===== config.mk =====
export PLATFORM = asap7
export DESIGN_NAME = regfile_mp_flat
export DESIGN_NICKNAME = d
export VERILOG_FILES = /design/src/rtl/regfile_pkg.sv /design/src/rtl/regfile_mp_if.sv /design/src/rtl/regfile_sb.sv /design/src/rtl/regfile_mp.sv /design/src/flat_wrapper.sv
export SDC_FILE = /design/constraint.sdc
export NUM_CORES = 2
export LEC_CHECK = 0
export ABC_AREA = 1
export BUFFER_PORTS_ARGS = -buffer_cell BUFx2_ASAP7_75t_R
export CAP_MARGIN = 20
export CORE_UTILIZATION = 64
export CORNER = TC
export CTS_CLUSTER_SIZE = 25
export DETAILED_ROUTE_END_ITERATION = 7
export PLACE_DENSITY = 0.85
export SLEW_MARGIN = 5
export SYNTH_ARGS = -nofsm -noshare
export SYNTH_HDL_FRONTEND = slang
export SYNTH_SLANG_ARGS = --single-unit
export TNS_END_PERCENT = 30

===== constraint.sdc =====
# times in ps, capacitances in fF
create_clock -name clk -period 515 [get_ports clk]
set_input_delay 77.25 -clock clk [delete_from_list [all_inputs] [get_ports clk]]
set_output_delay 77.25 -clock clk [all_outputs]
set_load 2 [all_outputs]

===== src/rtl/regfile_pkg.sv =====
// Shared definitions for the multi-port register file and its neighbours
// (decode/issue and writeback use RF_XLEN as their common data width).
//   rf_state_e : top-level state, SWEEP (post-reset zeroing) or RUN
//   rf_aw()    : address width for a given register count
package regfile_pkg;

  localparam int RF_XLEN = 32;

  typedef enum logic {
    SWEEP = 1'b0,
    RUN   = 1'b1
  } rf_state_e;

  function automatic int rf_aw(input int nregs);
    return $clog2(nregs);
  endfunction

endpackage


===== src/rtl/regfile_mp_if.sv =====
// Bus between issue/writeback (master) and the register file (slave).
//   rd_addr/rd_data/rd_busy : NRD read ports, port i at [i*AW +: AW] / [i*XLEN +: XLEN]
//   wr_en/wr_addr/wr_data   : NWR write ports
//   iss_valid/iss_rd        : mark a destination register busy
//   ready                   : 1 once the post-reset zeroing sweep is done
interface regfile_mp_if
  import regfile_pkg::*;
#(
  parameter int XLEN  = RF_XLEN,
  parameter int NREGS = 32,
  parameter int NRD   = 2,
  parameter int NWR   = 1
);
  localparam int AW = rf_aw(NREGS);

  logic [NRD*AW-1:0]   rd_addr;
  logic [NRD*XLEN-1:0] rd_data;
  logic [NRD-1:0]      rd_busy;
  logic [NWR-1:0]      wr_en;
  logic [NWR*AW-1:0]   wr_addr;
  logic [NWR*XLEN-1:0] wr_data;
  logic                iss_valid;
  logic [AW-1:0]       iss_rd;
  logic                ready;

  modport master (
    output rd_addr, wr_en, wr_addr, wr_data, iss_valid, iss_rd,
    input  rd_data, rd_busy, ready
  );

  modport slave (
    input  rd_addr, wr_en, wr_addr, wr_data, iss_valid, iss_rd,
    output rd_data, rd_busy, ready
  );

endinterface


===== src/rtl/regfile_sb.sv =====
// Per-register busy scoreboard.
//   iss_valid_i/iss_rd_i : set busy[iss_rd] (x0 ignored)
//   wr_en_i/wr_addr_i    : clear busy of every written register
//   rd_addr_i/rd_busy_o  : NRD combinational lookups; with BYPASS a same-cycle
//                          write to the looked-up register reads as not busy
// Callers must gate wr_en_i/iss_valid_i while the file is not in RUN.
module regfile_sb
  import regfile_pkg::*;
#(
  parameter int NREGS  = 32,
  parameter int NRD    = 2,
  parameter int NWR    = 1,
  parameter int BYPASS = 1,
  localparam int AW    = rf_aw(NREGS)
) (
  input  logic              clk,
  input  logic              rst_n,
  input  logic              iss_valid_i,
  input  logic [AW-1:0]     iss_rd_i,
  input  logic [NWR-1:0]    wr_en_i,
  input  logic [NWR*AW-1:0] wr_addr_i,
  input  logic [NRD*AW-1:0] rd_addr_i,
  output logic [NRD-1:0]    rd_busy_o
);

  logic [NREGS-1:0] busy_q, busy_d;
  logic [AW-1:0]    look_addr;
  logic             look_hit;

  // Clears first, then the issue: an issue and a write to the same register
  // in one cycle leave it busy, because the issued instruction is the newer
  // producer.
  // NOTE: every variable written in an always_comb gets a value at the top of
  // the block, so no path can leave it unassigned and infer a latch.
  always_comb begin
    busy_d = busy_q;
    for (int j = 0; j < NWR; j++) begin
      if (wr_en_i[j] && (wr_addr_i[j*AW +: AW] != '0)) begin
        busy_d[wr_addr_i[j*AW +: AW]] = 1'b0;
      end
    end
    if (iss_valid_i && (iss_rd_i != '0)) begin
      busy_d[iss_rd_i] = 1'b1;
    end
    busy_d[0] = 1'b0;
  end

  // NOTE: sequential state is updated with non-blocking assignments so every
  // register samples its pre-edge inputs regardless of process order.
  always_ff @(posedge clk or negedge rst_n) begin
    if (!rst_n) begin
      busy_q <= '0;
    end else begin
      busy_q <= busy_d;
    end
  end

  always_comb begin
    rd_busy_o = '0;
    look_addr = '0;
    look_hit  = 1'b0;
    for (int i = 0; i < NRD; i++) begin
      look_addr = rd_addr_i[i*AW +: AW];
      look_hit  = 1'b0;
      for (int j = 0; j < NWR; j++) begin
        if (wr_en_i[j] && (wr_addr_i[j*AW +: AW] == look_addr)) begin
          look_hit = 1'b1;
        end
      end
      rd_busy_o[i] = busy_q[look_addr] & ~((BYPASS != 0) && look_hit);
    end
  end

endmodule


===== src/rtl/regfile_mp.sv =====
// Parametrised multi-port integer register file with hardwired x0,
// optional write->read bypass, busy scoreboard and post-reset zeroing sweep.
//   clk, rst_n : clock (rising edge) and asynchronous active-low reset
//   bus        : regfile_mp_if slave port (reads, writes, issues, ready)
// After reset the file spends NREGS-1 cycles writing zero into x1..xN-1;
// writes and issues are ignored and reads return 0/not-busy until ready.
module regfile_mp
  import regfile_pkg::*;
#(
  parameter int XLEN   = RF_XLEN,
  parameter int NREGS  = 32,
  parameter int NRD    = 2,
  parameter int NWR    = 1,
  parameter int BYPASS = 1
) (
  input  logic         clk,
  input  logic         rst_n,
  regfile_mp_if.slave  bus
);

  localparam int AW = rf_aw(NREGS);

  rf_state_e           state_q, state_d;
  logic [AW-1:0]       ptr_q, ptr_d;
  logic                run;
  logic [NWR-1:0]      wr_en_run;
  logic                iss_run;
  logic [NRD-1:0]      sb_busy;
  logic [NRD*XLEN-1:0] rd_data_c;
  logic [AW-1:0]       rd_a;
  logic [XLEN-1:0]     rd_word;

  // x0 is never stored.
  logic [XLEN-1:0] mem [NREGS-1:1];

  // ---------------------------------------------------------------- sweep FSM
  always_comb begin
    state_d = state_q;
    ptr_d   = ptr_q;
    if (state_q == SWEEP) begin
      ptr_d = ptr_q + AW'(1);
      if (ptr_q == AW'(NREGS - 1)) begin
        state_d = RUN;
      end
    end
  end

  always_ff @(posedge clk or negedge rst_n) begin
    if (!rst_n) begin
      state_q <= SWEEP;
      ptr_q   <= AW'(1);
    end else begin
      state_q <= state_d;
      ptr_q   <= ptr_d;
    end
  end

  assign run       = (state_q == RUN);
  assign wr_en_run = run ? bus.wr_en : '0;
  assign iss_run   = run & bus.iss_valid;
  assign bus.ready = run;

  // ------------------------------------------------------------------- array
  // NOTE: the storage array has no reset; clearing it is the sweep's job, which
  // keeps it mappable onto plain RAM/flop arrays without a reset tree.
  // Ports are applied in ascending order, so the highest colliding port's
  // assignment is the one that lands.
  always_ff @(posedge clk) begin
    if (!run) begin
      mem[ptr_q] <= '0;
    end else begin
      for (int j = 0; j < NWR; j++) begin
        if (wr_en_run[j] && (bus.wr_addr[j*AW +: AW] != '0)) begin
          mem[bus.wr_addr[j*AW +: AW]] <= bus.wr_data[j*XLEN +: XLEN];
        end
      end
    end
  end

  // -------------------------------------------------------------- read muxes
  always_comb begin
    rd_data_c = '0;
    rd_a      = '0;
    rd_word   = '0;
    for (int i = 0; i < NRD; i++) begin
      rd_a    = bus.rd_addr[i*AW +: AW];
      rd_word = '0;
      if (run && (rd_a != '0)) begin
        rd_word = mem[rd_a];
        if (BYPASS != 0) begin
          for (int j = 0; j < NWR; j++) begin
            if (wr_en_run[j] && (bus.wr_addr[j*AW +: AW] == rd_a)) begin
              rd_word = bus.wr_data[j*XLEN +: XLEN];
            end
          end
        end
      end
      rd_data_c[i*XLEN +: XLEN] = rd_word;
    end
  end

  assign bus.rd_data = rd_data_c;

  // --------------------------------------------------------------- scoreboard
  regfile_sb #(
    .NREGS  (NREGS),
    .NRD    (NRD),
    .NWR    (NWR),
    .BYPASS (BYPASS)
  ) u_sb (
    .clk         (clk),
    .rst_n       (rst_n),
    .iss_valid_i (iss_run),
    .iss_rd_i    (bus.iss_rd),
    .wr_en_i     (wr_en_run),
    .wr_addr_i   (bus.wr_addr),
    .rd_addr_i   (bus.rd_addr),
    .rd_busy_o   (sb_busy)
  );

  assign bus.rd_busy = run ? sb_busy : '0;

endmodule


===== src/flat_wrapper.sv =====
// flat-port wrapper written by rule: the top's interface ports become plain ports
module regfile_mp_flat import regfile_pkg::*;
#(
  parameter int XLEN   = RF_XLEN,
  parameter int NREGS  = 32,
  parameter int NRD    = 2,
  parameter int NWR    = 1,
  parameter int BYPASS = 1
)
  (clk, rst_n, bus_rd_addr, bus_wr_en, bus_wr_addr, bus_wr_data, bus_iss_valid, bus_iss_rd, bus_rd_data, bus_rd_busy, bus_ready);
  regfile_mp_if #(.XLEN(XLEN), .NREGS(NREGS), .NRD(NRD), .NWR(NWR)) bus_i ();
  input  logic clk;
  input  logic rst_n;
  input wire logic [$bits(bus_i.rd_addr)-1:0] bus_rd_addr;
  input wire logic [$bits(bus_i.wr_en)-1:0] bus_wr_en;
  input wire logic [$bits(bus_i.wr_addr)-1:0] bus_wr_addr;
  input wire logic [$bits(bus_i.wr_data)-1:0] bus_wr_data;
  input wire logic [$bits(bus_i.iss_valid)-1:0] bus_iss_valid;
  input wire logic [$bits(bus_i.iss_rd)-1:0] bus_iss_rd;
  output wire logic [$bits(bus_i.rd_data)-1:0] bus_rd_data;
  output wire logic [$bits(bus_i.rd_busy)-1:0] bus_rd_busy;
  output wire logic [$bits(bus_i.ready)-1:0] bus_ready;
  assign bus_i.rd_addr = bus_rd_addr;
  assign bus_i.wr_en = bus_wr_en;
  assign bus_i.wr_addr = bus_wr_addr;
  assign bus_i.wr_data = bus_wr_data;
  assign bus_i.iss_valid = bus_iss_valid;
  assign bus_i.iss_rd = bus_iss_rd;
  assign bus_rd_data = bus_i.rd_data;
  assign bus_rd_busy = bus_i.rd_busy;
  assign bus_ready = bus_i.ready;
  regfile_mp #(.XLEN(XLEN), .NREGS(NREGS), .NRD(NRD), .NWR(NWR), .BYPASS(BYPASS)) u_core (.clk(clk), .rst_n(rst_n), .bus(bus_i));
endmodule

==> summary.md <==
| Metric | Value |
|---|---|
| Run status | completed |
| Hold Fails Final Rpt | 0 |
| Root Buffer | BUFx8 |
| XOR/XNOR Fraction of Synth Area | 0.183% |
| Die area | 0.00195 mm^2 |
| Min cycle time layout | 514 ps |
| Commonest non-fill, non-tap cell in the layout | OAI21x1 |
| Pwr/cell area | 5060 mW/mm^2 |
| Max Transition Viols Final | 0 |
| Adder-cell share of the synthesized area | 0% |
| Synth warnings | 1 |
| Crit Path Category | input port to output port |
| Antenna Cells | 0 |
| Final setup violation count | 0 |
| Port bufs | 122 |
| Crit. End Element | output port |
| Area Overhead vs Synth | 3.16% |
| Via count | 87500 |
| Die Span Y | 44.2 um |
| Clk sink count | 1029 |
| Leakage power total | 970 nW |
| Slew HR | 16.7% |
| RD Place Congestion | 0.630 |
| CP required | 438 ps |
| Max-Cap Viols | 0 |
| Clock slew at reported path FFs | 18 ps |
| Routed WL per cell | 3.41 um |
| Starting Density | 64.6% |
| Top Ports | 123 |
| Drt initial violations | 1698 |
| DR pass1 iterations | 5 |
| X dimension of the die | 44.2 um |
| CTS tree | done |
| Final wirelength | 32500 um |
| RSZ-0062 raised after global routing | false |
| Share of layout cells above drive strength 1 | 12.2% |
| Post-synth ARST share | 3.60% |
| WHS | 12.0 ps |
| CTS buffer count | 58 |
| Max VDD drop | 3360 uV |
| Comb pwr share | 25.0% |
| Compound-gate portion of the synthesized area | 33.1% |
| Seq cells post-synth | 1029 |
| DRC | 0 |
| Simple-Gate Fraction of Synth Area | 29.4% |
| Wl on M2 | 8490 um |
| Synthesized area | 0.00114 mm^2 |
| Sequential share of the synthesized area | 26.6% |
| Period utilization | 99.9% |
| Skew-Pair Late Insertion Delay | 118 ps |
| FF-to-FF path depth | 10 |
| Peak Freq | 1940 MHz |
| Via density per instance | 9.20 |
| Synth unique cells | 39 |
| Critical Path Fanout Max | 46 |
| Part of the power in registers | 44.7% |
| Post-route setup TNS | 0 ps |
| Most frequent cells in the layout | OAI21x1 (1566), NAND2x1 (1367), INVx1 (1080), NAND3x1 (1051), DFFHQNx1 (992) |
| Element type at the critical path start | input port |
| WL M4 | 6650 um |
| Tot GR Track Use | 19.5% |
| Net Sw Frac | 34.0% |
| Design internal power | 3.92 mW |
| Ys flop type | DFFHQNx1 |
| Worst hold-check path type | input port to flop |
| H-Tree Depth | 2 |
| Fin nets | 9138 |
| Rows | 155 |
| Largest family of logic cells by synthesized area | compound AO/OA/AOI/OAI gates |
| Cell count after synthesis | 9307 |
| GRT overflow | 0 |
| Syn_area_per_cell | 0.122 um^2 |
| Core Area | 0.00176 mm^2 |
| Post-DP HPWL | 21100 um |
| M3 wire length | 15900 um |
| Vias in the first global route | 79000 |
| Net Switching | 2.02 mW |
| Arr. time, crit path | 437 ps |
| Clk pwr share | 30.3% |
| Remaining antenna violation count | 0 |
| Clk buf depth | 3 |
| Clock Skews | 14.6 ps |
| Hold Path Cell Cnt | 3 |
| Global-route wire length before repair | 47200 um |
| Largest net degree at the start of global routing | 86 |
| Worst-margin pin slew | 267 ps |
[power groups by stage]
stage | registers, mW | logic, mW | clock network [mW]
6_report | 2.66 | 1.49 | 1.80
5_1_grt | 2.66 | 1.52 | 1.85
4_1_cts | 2.66 | 1.46 | 1.78
3_5_place_dp | 2.74 | 1.45 | 0
3_3_place_gp | 2.74 | 1.44 | 0
2_1_floorplan | 2.73 | 1.19 | 0
[cell families (layout without fill, tap and decap cells)]
family          count (synthesis)  after routing
flops                        1029           1029
simple gates                 2927           2927
xor+xnor                       13             13
buf+inv                      2036           1817
compound gates               3301           3301
other cells                     1             37
[area by class of cell]
cell class              instances  area, um^2
tie cells                      37        1.62
flip-flops and latches       1029         303
well taps                     388        11.3
multi-input cells            6241         714
fillers                      8199         588
clock inverters                10        1.36
inverters                    1103        49.3
clock buffers                  92        22.4
repair buffers                612        71.4
[flip-flops by register name, indices dropped and copies added (netlist names)]
| signal | flops |
|---|---|
| u_core.ptr_q | 5 |
| u_core.bus.ready | 1 |
| u_core.u_sb.busy_q | 31 |
| u_core.mem | 992 |
[routing by layer]
layer  track usage (%)  share of wire, %  vias up
M1                   -                 -    30200
M2                41.9                26    46900
M3                40.7                49     9224
M4                7.49                20     1091
M5                4.71               4.1       64
M6             0.00944              0.18       15
M7               0.218              0.15        -
[path summary, 6_finish.rpt]
kind	start	endpoint	slack, ps
max	bus_rd_addr[5]	bus_rd_data[41]	0.7
min	bus_iss_rd[2]	u_core.u_sb.busy_q[1]$_DFF_PN0_	12
max reg2reg	u_core.bus.ready$_DFF_PN0_	u_core.mem[19][30]$_DFFE_PP_	26
min reg2reg	u_core.mem[11][3]$_DFFE_PP_	u_core.mem[11][3]$_DFFE_PP_	64
max in group asynchronous	rst_n	u_core.u_sb.busy_q[19]$_DFF_PN0_	401
min in group asynchronous	rst_n	u_core.u_sb.busy_q[17]$_DFF_PN0_	18
[repair_timing]
action | CTS | global route
pin swaps | 0 | 7
setup endpoints to repair | 9 | 22
hold buffers | 9 | 0
setup buffers | 2 | 2
endpoints found under the hold margin | 41 | 0
gates resized for setup | 5 | 11
[stage by stage]
stage                     setup WS (ps)  power, mW  area (um^2)  cells  utilization (%)
after floorplan                    80.9       3.92         1140   9343                -
after global placement             28.7       4.17         1150   9397             65.2
after detailed placement           21.4       4.20         1150   9397             65.2
after CTS                          2.03       5.90         1170   9510             66.6
after global routing              0.258       6.03         1170   9512             66.6
final                             0.699       5.95         1170   9512             66.6
[Yosys cell counts, types with 4 or more instances]
cell         instances  share of area [%]
AND2x2              34               0.26
AND3x1              13               0.10
AO21x1             587                4.5
AO22x1               6              0.069
AO32x1              19               0.19
AOI211x1           141                2.2
AOI21x1            489                5.0
AOI22x1             69               0.88
BUFx2              652                4.2
BUFx3              245                1.9
BUFx4                5              0.045
BUFx4f              26               0.27
BUFx5                4              0.041
DFFASRHQNx1         37                1.2
DFFHQNx1           992                 25
INVx1             1096                4.2
INVx2                4              0.020
NAND2x1           1370                 11
NAND2x2              5              0.064
NAND3x1           1051                 15
NOR2x1             401                3.1
NOR2x2               4              0.051
NOR3x1              20               0.28
OA21x2             310                2.8
OAI21x1           1566                 16
OAI22x1            110                1.4
OR3x1               24               0.18
XNOR2x2             10               0.14
[worst max-delay path, stage by stage]
cell	delay, ps
BUFx8	31
INVx4	39
BUFx6f	37
OA21x2	56
OA21x2	21
OAI21x1	15
NOR2x1	17
OAI21x1	28
AOI21x1	15
BUFx2	24
No activity file was read; power rests on OpenSTA's default activity.
